<file path="config.mk">
export PLATFORM = ihp-sg13g2
export DESIGN_NAME = prochot_monitor
export DESIGN_NICKNAME = d
export VERILOG_FILES = /design/src/rtl/prochot_monitor.sv
export SDC_FILE = /design/constraint.sdc
export NUM_CORES = 1
export LEC_CHECK = 0
export BUFFER_PORTS_ARGS = -buffer_cell sg13g2_buf_2
export CORE_MARGIN = 20
export CORE_UTILIZATION = 35
export CTS_CLUSTER_SIZE = 6
export DETAILED_ROUTE_END_ITERATION = 8
export SLEW_MARGIN = 15
export SYNTH_ARGS = -nofsm -noshare
export SYNTH_HDL_FRONTEND = slang
export SYNTH_SLANG_ARGS = --single-unit
export TNS_END_PERCENT = 20
</file>
<file path="constraint.sdc">
create_clock -name sys_clk -period 3.3 [get_ports sys_clk]
set_clock_uncertainty 0.15 [all_clocks]
set_input_delay 0.33 -clock sys_clk [delete_from_list [all_inputs] [get_ports sys_clk]]
set_output_delay 0.33 -clock sys_clk [all_outputs]
set_load 0.02 [all_outputs]
</file>
<file path="src/rtl/prochot_monitor.sv">
`default_nettype none
// ============================================================================
//  Module      : prochot_monitor
//  Description : Receive side of the PROCHOT# interface. Synchronises each
//                CPU's open-drain PROCHOT# pin and debounces it on the 32KHz
//                tick. It separates assertion caused by our own driver from
//                external (CPU/VR) assertion. It reports live status, sticky
//                status and saturating per-CPU event counts.
//                Optional feature macro: PROCHOT_DUTY_EN adds a per-CPU duty
//                measurement (asserted ticks per window).
//  Revision    : 1.0  initial release
// ============================================================================
module prochot_monitor #(
    parameter int NUMBER_OF_CPUS = 2,
    parameter int DEBOUNCE_TICKS = 4,
    parameter int EVT_CNT_W      = 8,
    parameter int WINDOW_TICKS   = 32768,
    parameter int DUTY_W         = 16
) (
    input  logic                                sys_clk,
    input  logic                                reset_n,
    input  logic                                t30p5us,
    input  logic [NUMBER_OF_CPUS-1:0]           prochot_n_in,
    input  logic [NUMBER_OF_CPUS-1:0]           prochot_outen,
    input  logic                                sts_clr,
    output logic [NUMBER_OF_CPUS-1:0]           prochot_active,
    output logic [NUMBER_OF_CPUS-1:0]           prochot_ext,
    output logic [NUMBER_OF_CPUS-1:0]           prochot_ext_sticky,
    output logic [NUMBER_OF_CPUS*EVT_CNT_W-1:0] prochot_evt_cnt,
    output logic [NUMBER_OF_CPUS*DUTY_W-1:0]    prochot_duty,
    output logic                                duty_valid
);

    typedef enum logic [1:0] {
        ST_IDLE     = 2'd0,
        ST_QUAL_ON  = 2'd1,
        ST_ASSERTED = 2'd2,
        ST_QUAL_OFF = 2'd3
    } state_t;

    localparam logic [3:0]           DEB_LAST = 4'(DEBOUNCE_TICKS);
    localparam logic [EVT_CNT_W-1:0] CNT_MAX  = '1;

    logic [NUMBER_OF_CPUS-1:0] pin_meta;
    logic [NUMBER_OF_CPUS-1:0] pin_sync;
    logic [NUMBER_OF_CPUS-1:0] outen_p1;
    logic [NUMBER_OF_CPUS-1:0] outen_d;

    // Two-flop pin synchroniser; outen rides an equal-length pipe so the two stay aligned
    always_ff @(posedge sys_clk or negedge reset_n) begin
        if (!reset_n) begin
            pin_meta <= '1;
            pin_sync <= '1;
            outen_p1 <= '0;
            outen_d  <= '0;
        end else begin
            pin_meta <= prochot_n_in;
            pin_sync <= pin_meta;
            outen_p1 <= prochot_outen;
            outen_d  <= outen_p1;
        end
    end

    for (genvar g = 0; g < NUMBER_OF_CPUS; g++) begin : g_cpu
        state_t               state, state_nxt;
        logic [3:0]           deb_cnt, deb_cnt_nxt;
        logic [3:0]           deb_inc;
        logic                 ext_cand, ext_cand_nxt;
        logic                 ext_flag, ext_flag_nxt;
        logic                 sticky, sticky_nxt;
        logic [EVT_CNT_W-1:0] evt_cnt, evt_cnt_nxt;
        logic                 evt;
        logic                 pin_low;

        assign pin_low = ~pin_sync[g];
        assign deb_inc = deb_cnt + 4'd1;

        // Debounce FSM state, qualification counter, source tracking and event statistics
        always_ff @(posedge sys_clk or negedge reset_n) begin
            if (!reset_n) begin
                state    <= ST_IDLE;
                deb_cnt  <= 4'd0;
                ext_cand <= 1'b0;
                ext_flag <= 1'b0;
                sticky   <= 1'b0;
                evt_cnt  <= '0;
            end else begin
                state    <= state_nxt;
                deb_cnt  <= deb_cnt_nxt;
                ext_cand <= ext_cand_nxt;
                ext_flag <= ext_flag_nxt;
                sticky   <= sticky_nxt;
                evt_cnt  <= evt_cnt_nxt;
            end
        end

        // Next-state decode; an event taking place in the same clk as sts_clr wins over the clear
        always_comb begin
            state_nxt    = state;
            deb_cnt_nxt  = deb_cnt;
            ext_cand_nxt = ext_cand;
            ext_flag_nxt = ext_flag;
            evt          = 1'b0;
            if (t30p5us) begin
                case (state)
                    ST_IDLE: begin
                        if (pin_low) begin
                            ext_cand_nxt = ~outen_d[g];
                            if (DEB_LAST == 4'd1) begin
                                // Single-sample debounce passes straight through qualification
                                state_nxt    = ST_ASSERTED;
                                deb_cnt_nxt  = 4'd0;
                                evt          = ~outen_d[g];
                                ext_flag_nxt = ~outen_d[g];
                            end else begin
                                state_nxt   = ST_QUAL_ON;
                                deb_cnt_nxt = 4'd1;
                            end
                        end
                    end
                    ST_QUAL_ON: begin
                        if (!pin_low) begin
                            state_nxt   = ST_IDLE;
                            deb_cnt_nxt = 4'd0;
                        end else if (deb_inc == DEB_LAST) begin
                            state_nxt    = ST_ASSERTED;
                            deb_cnt_nxt  = 4'd0;
                            evt          = ext_cand & ~outen_d[g];
                            ext_flag_nxt = ext_cand & ~outen_d[g];
                        end else begin
                            deb_cnt_nxt = deb_inc;
                        end
                    end
                    ST_ASSERTED: begin
                        if (!pin_low) begin
                            if (DEB_LAST == 4'd1) begin
                                state_nxt    = ST_IDLE;
                                deb_cnt_nxt  = 4'd0;
                                ext_flag_nxt = 1'b0;
                            end else begin
                                state_nxt   = ST_QUAL_OFF;
                                deb_cnt_nxt = 4'd1;
                            end
                        end
                    end
                    ST_QUAL_OFF: begin
                        if (pin_low) begin
                            state_nxt   = ST_ASSERTED;
                            deb_cnt_nxt = 4'd0;
                        end else if (deb_inc == DEB_LAST) begin
                            state_nxt    = ST_IDLE;
                            deb_cnt_nxt  = 4'd0;
                            ext_flag_nxt = 1'b0;
                        end else begin
                            deb_cnt_nxt = deb_inc;
                        end
                    end
                    default: begin
                        state_nxt    = ST_IDLE;
                        deb_cnt_nxt  = 4'd0;
                        ext_flag_nxt = 1'b0;
                    end
                endcase
            end
            // Our own driver becoming active at any point disqualifies the candidate
            if (outen_d[g]) begin
                ext_cand_nxt = 1'b0;
            end

            sticky_nxt  = sticky;
            evt_cnt_nxt = evt_cnt;
            if (sts_clr) begin
                sticky_nxt  = 1'b0;
                evt_cnt_nxt = '0;
            end
            if (evt) begin
                sticky_nxt = 1'b1;
                if (sts_clr) begin
                    evt_cnt_nxt = EVT_CNT_W'(1);
                end else if (evt_cnt != CNT_MAX) begin
                    evt_cnt_nxt = evt_cnt + EVT_CNT_W'(1);
                end
            end
        end

        assign prochot_active[g]     = (state == ST_ASSERTED) || (state == ST_QUAL_OFF);
        assign prochot_ext[g]        = prochot_active[g] & ext_flag;
        assign prochot_ext_sticky[g] = sticky;
        assign prochot_evt_cnt[g*EVT_CNT_W +: EVT_CNT_W] = evt_cnt;
    end

`ifdef PROCHOT_DUTY_EN
    localparam int                WIN_W    = (WINDOW_TICKS > 1) ? $clog2(WINDOW_TICKS) : 1;
    localparam logic [WIN_W-1:0] WIN_LAST = WIN_W'(WINDOW_TICKS - 1);

    logic [WIN_W-1:0] win_cnt;
    logic             win_term;
    logic             duty_valid_q;

    assign win_term = t30p5us && (win_cnt == WIN_LAST);

    // Free-running window of tick counts; pulse valid on the terminal tick
    always_ff @(posedge sys_clk or negedge reset_n) begin
        if (!reset_n) begin
            win_cnt      <= '0;
            duty_valid_q <= 1'b0;
        end else begin
            duty_valid_q <= win_term;
            if (win_term) begin
                win_cnt <= '0;
            end else if (t30p5us) begin
                win_cnt <= win_cnt + WIN_W'(1);
            end
        end
    end

    assign duty_valid = duty_valid_q;

    for (genvar g = 0; g < NUMBER_OF_CPUS; g++) begin : g_duty
        logic [DUTY_W-1:0] acc;
        logic [DUTY_W-1:0] duty_q;
        logic [DUTY_W:0]   sum;

        // Full-window duty equals WINDOW_TICKS, which may not fit; clamp to all-ones
        assign sum = {1'b0, acc} + (DUTY_W+1)'(prochot_active[g]);

        // Accumulate asserted ticks and publish the total at the end of each window
        always_ff @(posedge sys_clk or negedge reset_n) begin
            if (!reset_n) begin
                acc    <= '0;
                duty_q <= '0;
            end else if (win_term) begin
                duty_q <= sum[DUTY_W] ? '1 : sum[DUTY_W-1:0];
                acc    <= '0;
            end else if (t30p5us) begin
                acc <= sum[DUTY_W-1:0];
            end
        end

        assign prochot_duty[g*DUTY_W +: DUTY_W] = duty_q;
    end
`else
    assign prochot_duty = '0;
    assign duty_valid   = 1'b0;
`endif

endmodule
`default_nettype wire

</file>
==> results of run 1 <==
==> power groups by stage <==
stage,sequential (uW),combinational [uW],clock [uW]
3_3_place_gp,806,148,0
4_1_cts,798,148,234
6_report,797,150,225
3_5_place_dp,807,147,0
2_1_floorplan,796,123,0
5_1_grt,804,168,250
==> worst max-delay path, cell delays in order, from the launching register on <==
cell,delay (ns)
dfrbpq_1,0.24
nand3b_1,0.24
or4_1,0.36
or4_1,0.21
a21oi_2,0.07
==> timing repair <==
item	in CTS	in global routing
endpoints found under the hold margin	0	1
hold buffers	0	1
setup buffers	0	0
gates resized for setup	0	0
==> path summary, 6_finish.rpt <==
path,from,endpoint,slack [ns],depth (start not counted)
min in group asynchronous,reset_n,g_cpu[1].evt_cnt[0],0.20,1
min reg2reg,outen_p1[1],outen_d[1],0.05,0
max,g_cpu[0].deb_cnt[0],g_cpu[0].evt_cnt[7],1.92,4
min,prochot_outen[0],outen_p1[0],0.04,1
max reg2reg,g_cpu[0].deb_cnt[0],g_cpu[0].evt_cnt[7],1.92,4
max in group asynchronous,reset_n,pin_meta[1],2.25,3
==> stage by stage <==
stage	worst slack [ns]	std cells	instance area (um^2)	util [%]	hold slack, ns
floorplan	2.04	290	4240	-	0.0336
global placement	1.83	286	4250	39.1	0.0350
detailed placement	1.83	286	4250	39.1	0.0360
CTS	1.91	301	4410	40.6	0.0140
global route	1.81	302	4430	40.7	0.00328
finish	1.92	302	4430	40.7	0.0353
==> placed cells by master, fill, tap and decap left out <==
| master | Yosys | final |
|---|---|---|
| a21o_1 | 2 | 2 |
| a21oi_1 | 13 | 13 |
| a21oi_2 | 1 | 1 |
| a221oi_1 | 7 | 7 |
| a22oi_1 | 2 | 2 |
| and2_1 | 6 | 6 |
| and3_1 | 4 | 4 |
| buf_1 | 38 | 9 |
| buf_2 | 3 | 29 |
| buf_4 | 1 | 9 |
| dfrbpq_1 | 42 | 42 |
| dlygate4sd3_1 | 0 | 1 |
| inv_1 | 21 | 27 |
| mux2_1 | 5 | 5 |
| nand2_1 | 25 | 25 |
| nand2b_1 | 4 | 4 |
| nand3_1 | 11 | 11 |
| nand3b_1 | 2 | 2 |
| nand4_1 | 6 | 6 |
| nor2_1 | 12 | 12 |
| nor2b_1 | 7 | 7 |
| nor3_1 | 13 | 13 |
| nor3_2 | 1 | 1 |
| nor4_1 | 6 | 6 |
| nor4_2 | 1 | 1 |
| o21ai_1 | 18 | 18 |
| or4_1 | 4 | 4 |
| tielo | 1 | 33 |
| xor2_1 | 2 | 2 |
==> cells by family after synthesis <==
group | Yosys count | synth area share [%]
xor gates and xnor gates | 2 | 0.725
and+or+nand+nor | 102 | 23.6
muxes | 5 | 2.27
buffers and inverters | 63 | 10.8
DFF | 42 | 51.4
AOI/OAI and AO/OA | 43 | 11.1
other | 1 | 0.181
==> layer usage <==
layer   track usage (%)  vias up  share of wire (%)
Metal3             8.56       21                 49
Metal2             10.5      792                 50
Metal5                0        -                  0
Metal1                -      936                  -
Metal4                0        0                1.3
==> registers in the layout, summed over array words and instances (netlist names) <==
name and flops:
g_cpu.deb_cnt 8, g_cpu.evt_cnt 16, g_cpu.ext_cand 2, g_cpu.ext_flag 2, g_cpu.state 4, g_cpu.sticky 2, outen_d 2, outen_p1 2
pin_meta 2, pin_sync 2
==> cell type report <==
class                           count  area, um^2  share of cell area, %
Multi-Input combinational cell    152        1510                   34.1
Clock buffer                        9         131                   2.95
Timing Repair Buffer               39         345                   7.79
Tie cell                           33         240                   5.41
Sequential cell                    42        2060                   46.5
Clock inverter                      6        32.7                  0.738
Inverter                           21         114                   2.58
==> summary.md, run 1 <==
| Metric | Value |
|---|---|
| Outcome | `complete, no violations` |
| Clock slew at reported path FFs | `0.05 ns` |
| Die Footprint | `roughly 22,000 um^2` |
| Part of the cycle the worst path needs | `approximately two fifths` |
| Worst hold path type | `input pin to flip-flop` |
| Row Count | `27` |
| Post-Route WL | `7.19 mm` |
| Leakage | `between 0.4 and 0.5 uW` |
| DRC Markers | `0` |
| Yosys top cell by area | `dfrbpq_1` |
| Psw | `roughly 260 uW` |
| Most frequent cell after synthesis | `dfrbpq_1` |
| Setup crit end kind | `flip-flop` |
| Power Total | `about 1200 uW` |
| Max Cap Viol | `0` |
| Synth Register Bits | `42` |
| Slew @ Worst Pin | `about 0.26 ns` |
| Drt first pass iters | `4` |
| Layout Area Growth over Synthesis | `10.6%` |
| Diode count | `0` |
| First-pass GRT wire length | `around 11 mm` |
| DRT iter0 DRCs | `between 80 and 90` |
| Peak Freq | `722 MHz` |
| Setup_tns | `0 ns` |
| WL Metal3 | `between 3 and 4 mm` |
| Inserted Clock Buffers | `9` |
| DR vias | `1,749` |
| Max transition margin | `just under 90%` |
| Crit path max fanout | `8` |
| Largest net degree at the start of global routing | `9` |
| Number of vias per cell | `5.79` |
| Sink Count | `42` |
| Vias in the first global route | `approximately 1,800` |
| Arr. time, crit path | `approximately 1.4 ns` |
| Synth top cells by count | `dfrbpq_1 (42), buf_1 (38), nand2_1 (25)` |
| Logic pwr share | `between 10% and 20%` |
| # IOs | `63` |
| Gate Count Post-Synth | `258` |
| H-tree level count | `3` |
| Cell Pwr Density | `between 200 and 300 nW/um^2` |
| # port buffers | `29` |
| Global route total overflow | `0` |
| RSZ-0062 raised after global routing | `no` |
| CTS tree | `done` |
| Core box area | `10,900 um^2` |
| Tap Count | `0` |
| Synth unique cells | `28` |
| Minimum clock period | `between 1 and 1.5 ns` |
| GR Util All Layers | `under 10%` |
| Int Pwr | `approximately 910 uW` |
| Top FF cell, synth | `dfrbpq_1` |
| Crit path kind | `flip-flop to flip-flop` |
| Seq pwr share | `68.0%` |
| Peak supply drop | `around 2500 uV` |
| Placed wire-length estimate | `about 5.6 mm` |
| Final #Nets | `around 310` |
| CTS max path bufs | `2` |
| Clk pwr share | `a little under a fifth` |
| Die Y-Extent | `147 um` |
| Synthesized area per cell | `15.5 um^2` |
| Root Buffer | `buf_4` |
| Initial antenna violation count | `0` |
| Fin. max-slew vios | `0` |
| Top cells by area, synth | `dfrbpq_1 (51%), buf_1 (6.9%), nand2_1 (4.5%), o21ai_1 (4.1%), a21oi_1 (2.9%)` |
| Routed wl Metal4 | `around 97 um` |
| Critical Path Start Type | `flip-flop` |
| Number of routed nets with antenna violations | `0` |
| Sw Share | `22.0%` |
| Fillers | `a little under 700` |
| Pins over their fanout limit | `0` |
| Die width | `147 um` |
| Fin. Hold Viols | `0` |
| GP Congestion | `0.556` |
| Clock latency at the later pin of the worst-skew pair | `0.23 ns` |
| Share of post-route cells with drive strength above 1 | `a little over an eighth` |
| Metal2 Wirelength | `between 3 and 4 mm` |
| WL per Instance | `23.8 um` |
| Post-Syn Area | `about 4000 um^2` |
| CP required | `around 3.3 ns` |
| Synth top area share | `roughly half` |
| Finish-stage setup viols | `0` |
| Sequential element share of the synthesized area | `51.4%` |
| Starting Density | `between 30% and 40%` |
| YS warnings | `1` |
Power figures use the tool's default switching activity.
==> run 2, diff against run 1 <==
--- a/config.mk
+++ b/config.mk
@@ -5,6 +5,7 @@
 export SDC_FILE = /design/constraint.sdc
 export NUM_CORES = 1
 export LEC_CHECK = 0
+export ABC_AREA = 1
 export BUFFER_PORTS_ARGS = -buffer_cell sg13g2_buf_2
 export CORE_MARGIN = 20
 export CORE_UTILIZATION = 35
==> constraint.sdc (replaced) <==
create_clock -name sys_clk -period 1.3 [get_ports sys_clk]
set_clock_uncertainty 0.15 [all_clocks]
set_input_delay 0.13 -clock sys_clk [delete_from_list [all_inputs] [get_ports sys_clk]]
set_output_delay 0.13 -clock sys_clk [all_outputs]
set_load 0.02 [all_outputs]
==> run 2 against run 1 <==
Count of clock-buffer cells in the layout unchanged; combinational power grew to 3.4 times the previous value; global-route usage fell by 0.31 points; die area fell by 0.63%; setup slack lost 1.9 ns; worst hold slack worse by 0.0087 ns; wire length decreased by 4.4%; clock power increased by 140%; critical endpoint is now g_cpu[0].state[0]; largest cell class unchanged; highest routed layer unchanged.
==> summary.md, run 2 <==
| Metric | Value |
|---|---|
| YS warnings | `1 (unchanged)` |
| Fin Hold WS | `0.0266 ns (was 0.0353 ns)` |
| Number of vias per cell | `4.92 (was 5.79)` |
| Tap Count | `0 (unchanged)` |
| Clk pwr share | `17.7% (was 19.2%)` |
| Slew @ Worst Pin | `0.273 ns (was 0.264 ns)` |
| Psw | `703 uW (was 258 uW)` |
| Outcome | `complete, no violations (unchanged)` |
| Fillers | `716 (was 691)` |
| Sw Share | `22.5% (was 22.0%)` |
| Worst path slowest cell | `dlygate4sd3_1 (was or4_1)` |
| # port buffers | `29 (unchanged)` |
| Int Pwr | `2420 uW (was 913 uW)` |
| Final #Nets | `351 (was 306)` |
| CTS tree | `done (unchanged)` |
| Placed cell count | `327 (was 286)` |
| Crit path max fanout | `4 (was 8)` |
| Fin. Hold Viols | `0 (unchanged)` |
| H-tree level count | `3 (unchanged)` |
| Global route total overflow | `0 (unchanged)` |
| Yosys top cell by area | `dfrbpq_1 (unchanged)` |
| Peak supply drop | `4190 uV (was 2500 uV)` |
| Power Total | `3120 uW (was 1170 uW)` |
| CTS max path bufs | `2 (unchanged)` |
| Max reg flops | `16 (unchanged)` |
| Starting Density | `36.7% (was 36.8%)` |
| GR Util All Layers | `4.41% (was 4.72%)` |
| Logic pwr share | `16.5% (was 12.8%)` |
| Largest Register | `g_cpu.evt_cnt (unchanged)` |
| Top cells by area, synth | `dfrbpq_1 (52%), nand2_1 (12%), buf_1 (6.8%), inv_1 (4.5%), a21oi_1 (4.3%) (was dfrbpq_1 (51%), buf_1 (6.9%), nand2_1 (4.5%), o21ai_1 (4.1%), a21oi_1 (2.9%))` |
| Gate Count Post-Synth | `280 (was 258)` |
| Synth unique cells | `19 (was 28)` |
| Pre-CTS WS | `0.00553 ns (was 1.83 ns)` |
| Vias in the first global route | `1,689 (was 1,788)` |
| Top Registers | `g_cpu.evt_cnt: 16 flops, g_cpu.deb_cnt: 8 flops, g_cpu.state: 4 flops (unchanged)` |
| Commonest non-fill, non-tap cell in the layout | `nand2_1 (was dfrbpq_1)` |
| Post-CTS setup buffers | `0 (unchanged)` |
| Finish-stage setup viols | `0 (unchanged)` |
| Share of post-route cells with drive strength above 1 | `13.3% (was 13.6%)` |
| GP Congestion | `0.510 (was 0.556)` |
| Inserted Clock Buffers | `9 (unchanged)` |
| Top FF cell, synth | `dfrbpq_1 (unchanged)` |
| Register area | `2060 um^2 (unchanged)` |
| Synth top cells by count | `nand2_1 (65), dfrbpq_1 (42), buf_1 (37) (was dfrbpq_1 (42), buf_1 (38), nand2_1 (25))` |
| Synth Register Bits | `42 (unchanged)` |
| Max transition margin | `89.1% (was 89.5%)` |
| Initial antenna violation count | `0 (unchanged)` |
| Crit path kind | `input pin to flip-flop (was flip-flop to flip-flop)` |
| Critical Path Start Type | `input pin (was flip-flop)` |
| Commonest cells after routing, fill and taps aside | `nand2_1 (65), dfrbpq_1 (42), inv_1 (37), tielo (33), buf_2 (29) (was dfrbpq_1 (42), tielo (33), buf_2 (29), inv_1 (27), nand2_1 (25))` |
| Final Non-Filler Cells | `347 (was 302)` |
| Synthesized area per cell | `14.2 um^2 (was 15.5 um^2)` |
| Die width | `147 um (about the same)` |
| Cell Pwr Density | `675 nW/um^2 (was 265 nW/um^2)` |
| Crit path depth | `9 (was 4)` |
| Largest net degree at the start of global routing | `9 (unchanged)` |
| Row Count | `27 (unchanged)` |
| Setup crit end kind | `flip-flop (unchanged)` |
| Root Buffer | `buf_4 (unchanged)` |
| Family with the most delay on the worst path | `buffers and inverters (was simple AND/OR/NAND/NOR gates)` |
| CP required | `1.24 ns (was 3.26 ns)` |
| CP dominant cell by count | `inv_1 (was or4_1)` |
| DR vias | `1,708 (was 1,749)` |
| Layout Area Growth over Synthesis | `16.5% (was 10.6%)` |
| Die Footprint | `21,500 um^2 (was 21,600 um^2)` |
| Core box area | `10,800 um^2 (was 10,900 um^2)` |
| Worst hold path type | `input pin to flip-flop (unchanged)` |
| First-pass GRT wire length | `10.5 mm (was 11.3 mm)` |
| Sink Count | `42 (unchanged)` |
| Post-Syn Area | `3970 um^2 (was 4000 um^2)` |
| Number of routed nets with antenna violations | `0 (unchanged)` |
| Clock slew at reported path FFs | `0.04 ns (was 0.05 ns)` |
| Fin. max-slew vios | `0 (unchanged)` |
| Crit-path cells | `dlygate4sd3_1 > buf_2 > inv_1 > nor2_1 > o21ai_1 > nand2_1 > inv_1 > a21oi_1 > xnor2_1 (was nand3b_1 > or4_1 > or4_1 > a21oi_2)` |
| RSZ-0062 raised after global routing | `yes (was no)` |
| Placed wire-length estimate | `5.45 mm (was 5.57 mm)` |
| WHS Path Cells | `4 (was 1)` |
| Sequential element share of the synthesized area | `51.8% (was 51.4%)` |
| Clock latency at the later pin of the worst-skew pair | `0.23 ns (about the same)` |
| Diode count | `0 (unchanged)` |
| Seq pwr share | `65.9% (was 68.0%)` |
| Pins over their fanout limit | `0 (unchanged)` |
| Buf/Inv on CP | `4 (was 0)` |
| WL per Instance | `19.8 um (was 23.8 um)` |
| Most frequent cell after synthesis | `nand2_1 (was dfrbpq_1)` |
| Die Y-Extent | `147 um (about the same)` |
| Drt first pass iters | `4 (unchanged)` |
| Setup_tns | `0 ns (unchanged)` |
| Minimum clock period | `1.26 ns` |
| Post-route setup slack | `0.0365 ns (was 1.92 ns)` |
| Synth top area share | `51.8% (was 51.4%)` |
| Part of the cycle the worst path needs | `97.2%` |
| Area of the multi-input gates | `1460 um^2 (was 1510 um^2)` |
| DRC Markers | `0 (unchanged)` |
| # IOs | `63 (unchanged)` |
| FF-to-FF path depth | `8 (was 4)` |
| Peak Freq | `about 800 MHz` |
| DRT iter0 DRCs | `93 (was 89)` |
| Post-Route WL | `6.87 mm (was 7.19 mm)` |
| Leakage | `0.397 uW (was 0.415 uW)` |
| Max Cap Viol | `0 (unchanged)` |
| Arr. time, crit path | `1.20 ns (was 1.35 ns)` |
| Largest stage delay, worst path | `0.34 ns (was 0.36 ns)` |
[run 2: cell count changes in the layout (fill, tap and decap cells not counted), sizes merged, moves of 5 or more]
cell and change:
mux2 -5, o21ai -5, inv +13, nor2 +6, nor3 -8, buf +14, a221oi -7, xnor2 +10
and2 -5, nand2 +40, nor4 -7, a21oi +5
[run 2: per-stage QoR]
step                util (%)  cell area, um^2
global placement        40.3             4360
global route            42.7             4630
floorplan                  -             4200
detailed placement      40.3             4360
finish                  42.7             4630
CTS                     42.6             4620
[run 2: worst reg2reg max path, stage delays in order (launching register included)]
cell      delay, ns
dfrbpq_1       0.20
nand2_1        0.09
inv_1          0.06
nand3_1        0.09
nor2_1         0.15
nand3_1        0.12
nor2_2         0.13
nand2_1        0.08
nand2_1        0.04
[run 2: power by group through the flow]
stage / Sequential, uW / Clock [uW] / Combinational (uW)
after floorplan: 2060 / 0 / 375
after global placement: 2070 / 0 / 487
after detailed placement: 2080 / 0 / 494
after CTS: 2050 / 579 / 512
after global routing: 2060 / 619 / 589
final: 2060 / 551 / 514
[run 2: timing repair]
action,CTS,global route
endpoints found under the hold margin,6,0
hold buffers,5,0
gates resized for setup,2,3
setup endpoints to repair,3,21
[run 2: path summary, 6_finish.rpt]
check                                         start                  end  slack, ns
worst max-delay path                        t30p5us    g_cpu[0].state[0]       0.04
worst min-delay path                        sts_clr  g_cpu[0].evt_cnt[7]       0.03
worst max register to register  g_cpu[1].deb_cnt[0]  g_cpu[1].evt_cnt[4]       0.08
worst min register to register          pin_meta[1]          pin_sync[1]       0.04
max in group asynchronous                   reset_n  g_cpu[0].evt_cnt[7]       0.70
min in group asynchronous                   reset_n      g_cpu[0].sticky       0.11
[run 2: area by class of cell]
| class | count | share of cell area, % |
|---|---|---|
| multi-input combinational | 166 | 31.6 |
| timing repair buffer | 57 | 11.1 |
| tie | 33 | 5.18 |
| clock inverter | 6 | 0.706 |
| sequential | 42 | 44.5 |
| clock buffer | 9 | 2.82 |
| inverter | 34 | 4.12 |
[run 2: cells by family (layout without fill, tap and decap cells)]
group | count (synthesis) | count (layout) | share of synthesized area, %
AOI/OAI and AO/OA | 36 | 36 | 8.59
other | 1 | 33 | 0.183
xor gates and xnor gates | 10 | 10 | 3.66
DFF | 42 | 42 | 51.8
buffers and inverters | 71 | 106 | 11.5
and+or+nand+nor | 120 | 120 | 24.3
[run 2: layer usage]
metal / global-route usage, % / vias to the layer above / wire [um]
Metal5: 0 / - / 0
Metal3: 6.85 / 11 / 2870
Metal1: - / 978 / -
Metal2: 11.3 / 719 / 3980
Metal4: 0 / 0 / 30
==> run 3, diff against run 2 <==
--- a/config.mk
+++ b/config.mk
@@ -11,6 +11,7 @@
 export CORE_UTILIZATION = 35
 export CTS_CLUSTER_SIZE = 6
 export DETAILED_ROUTE_END_ITERATION = 8
+export MAX_ROUTING_LAYER = Metal4
 export SLEW_MARGIN = 15
 export SYNTH_ARGS = -nofsm -noshare
 export SYNTH_HDL_FRONTEND = slang
==> run 3 against run 2 <==
Critical endpoint unchanged; sequential share of layout area did not move; setup slack gained 0.0074 ns; largest power group unchanged; largest cell class unchanged; cell area stayed put; register-to-register slack barely moved; first-iteration DRC count unchanged; power hardly changed.
==> summary.md, run 3 (same netlist as run 2, synthesis figures left out) <==
| Metric | Value |
|---|---|
| Outcome | `complete, no violations (unchanged)` |
| Pins over their fanout limit | `0 (unchanged)` |
| Hold_sp | `sts_clr (unchanged)` |
| RSZ-0062 raised after global routing | `yes (unchanged)` |
| Peak Freq | `796 MHz (was 791 MHz)` |
| Crit path kind | `input pin to flip-flop (unchanged)` |
| Placed wire-length estimate | `5.45 mm (unchanged)` |
| GP Congestion | `0.631 (was 0.510)` |
| DRC Markers | `0 (unchanged)` |
| CP required | `1.24 ns (about the same)` |
| Largest net degree at the start of global routing | `9 (unchanged)` |
| Utilization after layout | `42.7% (unchanged)` |
| Final #Nets | `351 (unchanged)` |
| Placed cell count | `327 (unchanged)` |
| Largest stage delay, worst path | `0.34 ns (about the same)` |
| Fin. Hold Viols | `0 (unchanged)` |
| Max reg flops | `16 (unchanged)` |
| First-pass GRT wire length | `10.5 mm (unchanged)` |
| Starting Density | `36.7% (unchanged)` |
| Die Y-Extent | `147 um (unchanged)` |
| CTS max path bufs | `2 (unchanged)` |
| # port buffers | `29 (unchanged)` |
| Share of post-route cells with drive strength above 1 | `13.3% (unchanged)` |
| Part of the cycle the worst path needs | `96.6% (was 97.2%)` |
| Layout Area Growth over Synthesis | `16.5% (unchanged)` |
| Crit path max fanout | `4 (unchanged)` |
| Initial antenna violation count | `0 (unchanged)` |
| Worst hold path type | `input pin to flip-flop (unchanged)` |
| Sink Count | `42 (unchanged)` |
| Critical Path Start Type | `input pin (unchanged)` |
| Final Non-Filler Cells | `347 (unchanged)` |
| Diode count | `0 (unchanged)` |
| Number of routed nets with antenna violations | `0 (unchanged)` |
| Minimum clock period | `1.26 ns (about the same)` |
| DRT iter0 DRCs | `93 (unchanged)` |
| Largest Register | `g_cpu.evt_cnt (unchanged)` |
| Commonest non-fill, non-tap cell in the layout | `nand2_1 (unchanged)` |
| Inserted Clock Buffers | `9 (unchanged)` |
| Global route total overflow | `0 (unchanged)` |
| Max Cap Viol | `0 (unchanged)` |
| Setup crit end kind | `flip-flop (unchanged)` |
| Worst path slowest cell | `dlygate4sd3_1 (unchanged)` |
| Drt first pass iters | `4 (unchanged)` |
| Tap Count | `0 (unchanged)` |
| Row Count | `27 (unchanged)` |
| H-tree level count | `3 (unchanged)` |
| Commonest cells after routing, fill and taps aside | `nand2_1 (65), dfrbpq_1 (42), inv_1 (37), tielo (33), buf_2 (29) (unchanged)` |
| Vias in the first global route | `1,700 (was 1,689)` |
| Root Buffer | `buf_4 (unchanged)` |
| Finish-stage setup viols | `0 (unchanged)` |
| Core box area | `10,800 um^2 (unchanged)` |
| RR Startpoint | `g_cpu[1].deb_cnt[0] (unchanged)` |
| Fin. max-slew vios | `0 (unchanged)` |
| # IOs | `63 (unchanged)` |
| Crit-path cells | `dlygate4sd3_1 > buf_2 > inv_1 > nor2_1 > o21ai_1 > nand2_1 > inv_1 > a21oi_1 > xnor2_1 (unchanged)` |
| Worst Setup SP | `t30p5us (unchanged)` |
| Post-Route WL | `6.89 mm (was 6.87 mm)` |
| DR vias | `1,711 (was 1,708)` |
| Die Footprint | `21,500 um^2 (unchanged)` |
| Top Registers | `g_cpu.evt_cnt: 16 flops, g_cpu.deb_cnt: 8 flops, g_cpu.state: 4 flops (unchanged)` |
| Post-CTS setup buffers | `0 (unchanged)` |
| Peak supply drop | `4190 uV (about the same)` |
| WL per Instance | `19.9 um (was 19.8 um)` |
| Clock slew at reported path FFs | `0.04 ns (about the same)` |
| Clock latency at the later pin of the worst-skew pair | `0.23 ns (about the same)` |
| Max transition margin | `89.1% (about the same)` |
| GR Util All Layers | `6.12% (was 4.41%)` |
| Slew @ Worst Pin | `0.273 ns (about the same)` |
| Die width | `147 um (unchanged)` |
| CP dominant cell by count | `inv_1 (unchanged)` |
| CTS tree | `done (unchanged)` |
| Leakage | `0.397 uW (unchanged)` |
| Number of vias per cell | `4.93 (was 4.92)` |
| Arr. time, crit path | `1.20 ns (about the same)` |
| Cell Pwr Density | `675 nW/um^2 (about the same)` |
| Fillers | `716 (unchanged)` |
## run 3: cell counts in the layout (fill, tap and decap cells not counted)
Identical to the previous run, type by type.
## run 3: through the flow
stage                     setup WS [ns]  hold slack (ns)  area, um^2  total power, uW  setup TNS [ns]
after floorplan                  0.0353           0.0122        4200             2440               0
after global placement           0.0519           0.0340        4360             2560               0
after detailed placement        0.00553           0.0342        4360             2570               0
after CTS                        0.0180           0.0122        4620             3140               0
after global routing            -0.0454           0.0284        4630             3270          -0.326
final                            0.0439           0.0267        4630             3120               0
## run 3: repair_timing
action / 4_1_cts / 5_1_grt
hold endpoints to repair: 6 / 0
hold buffers: 5 / 0
gates cloned: 0 / 0
gates resized for setup: 2 / 3
endpoints found under the setup margin: 3 / 21
## run 3: layout make-up
class / count / area [um^2] / share of cell area, %
sequential: 42 / 2060 / 44.5
multi-input combinational: 166 / 1460 / 31.6
clock inverter: 6 / 32.7 / 0.706
inverter: 34 / 191 / 4.12
clock buffer: 9 / 131 / 2.82
tie: 33 / 240 / 5.18
timing repair buffer: 57 / 512 / 11.1
## run 3: critical path: cells and delay by family
| kind | cells | cell delay, ns |
|---|---|---|
| compound gates | 2 | 0.22 |
| xor+xnor | 1 | 0.13 |
| buf+inv | 4 | 0.58 |
| simple gates | 2 | 0.13 |
## run 3: path summary, 6_finish.rpt
| path | endpoint | slack (ns) | depth (start not counted) |
|---|---|---|---|
| max | g_cpu[0].state[0] | 0.04 | 9 |
| min | g_cpu[0].evt_cnt[7] | 0.03 | 4 |
| max reg2reg | g_cpu[1].evt_cnt[4] | 0.08 | 8 |
| min reg2reg | pin_sync[0] | 0.05 | 0 |
| max in group asynchronous | g_cpu[0].evt_cnt[7] | 0.70 | 2 |
| min in group asynchronous | g_cpu[0].sticky | 0.10 | 2 |
## run 3: where the power goes
| part | switching (uW) | internal (uW) | total, uW |
|---|---|---|---|
| clock | 285 | 268 | 553 |
| combinational | 340 | 173 | 512 |
| sequential | 78.8 | 1980 | 2060 |
| total | 703 | 2420 | 3120 |
## run 3: metal layers
layer,routed length [um],GRT usage [%],vias up,share of wire [%]
Metal5,0,-,-,0
Metal4,40,0,0,0.58
Metal3,2890,6.87,11,42
Metal2,3960,11.3,721,58
Metal1,-,-,979,-
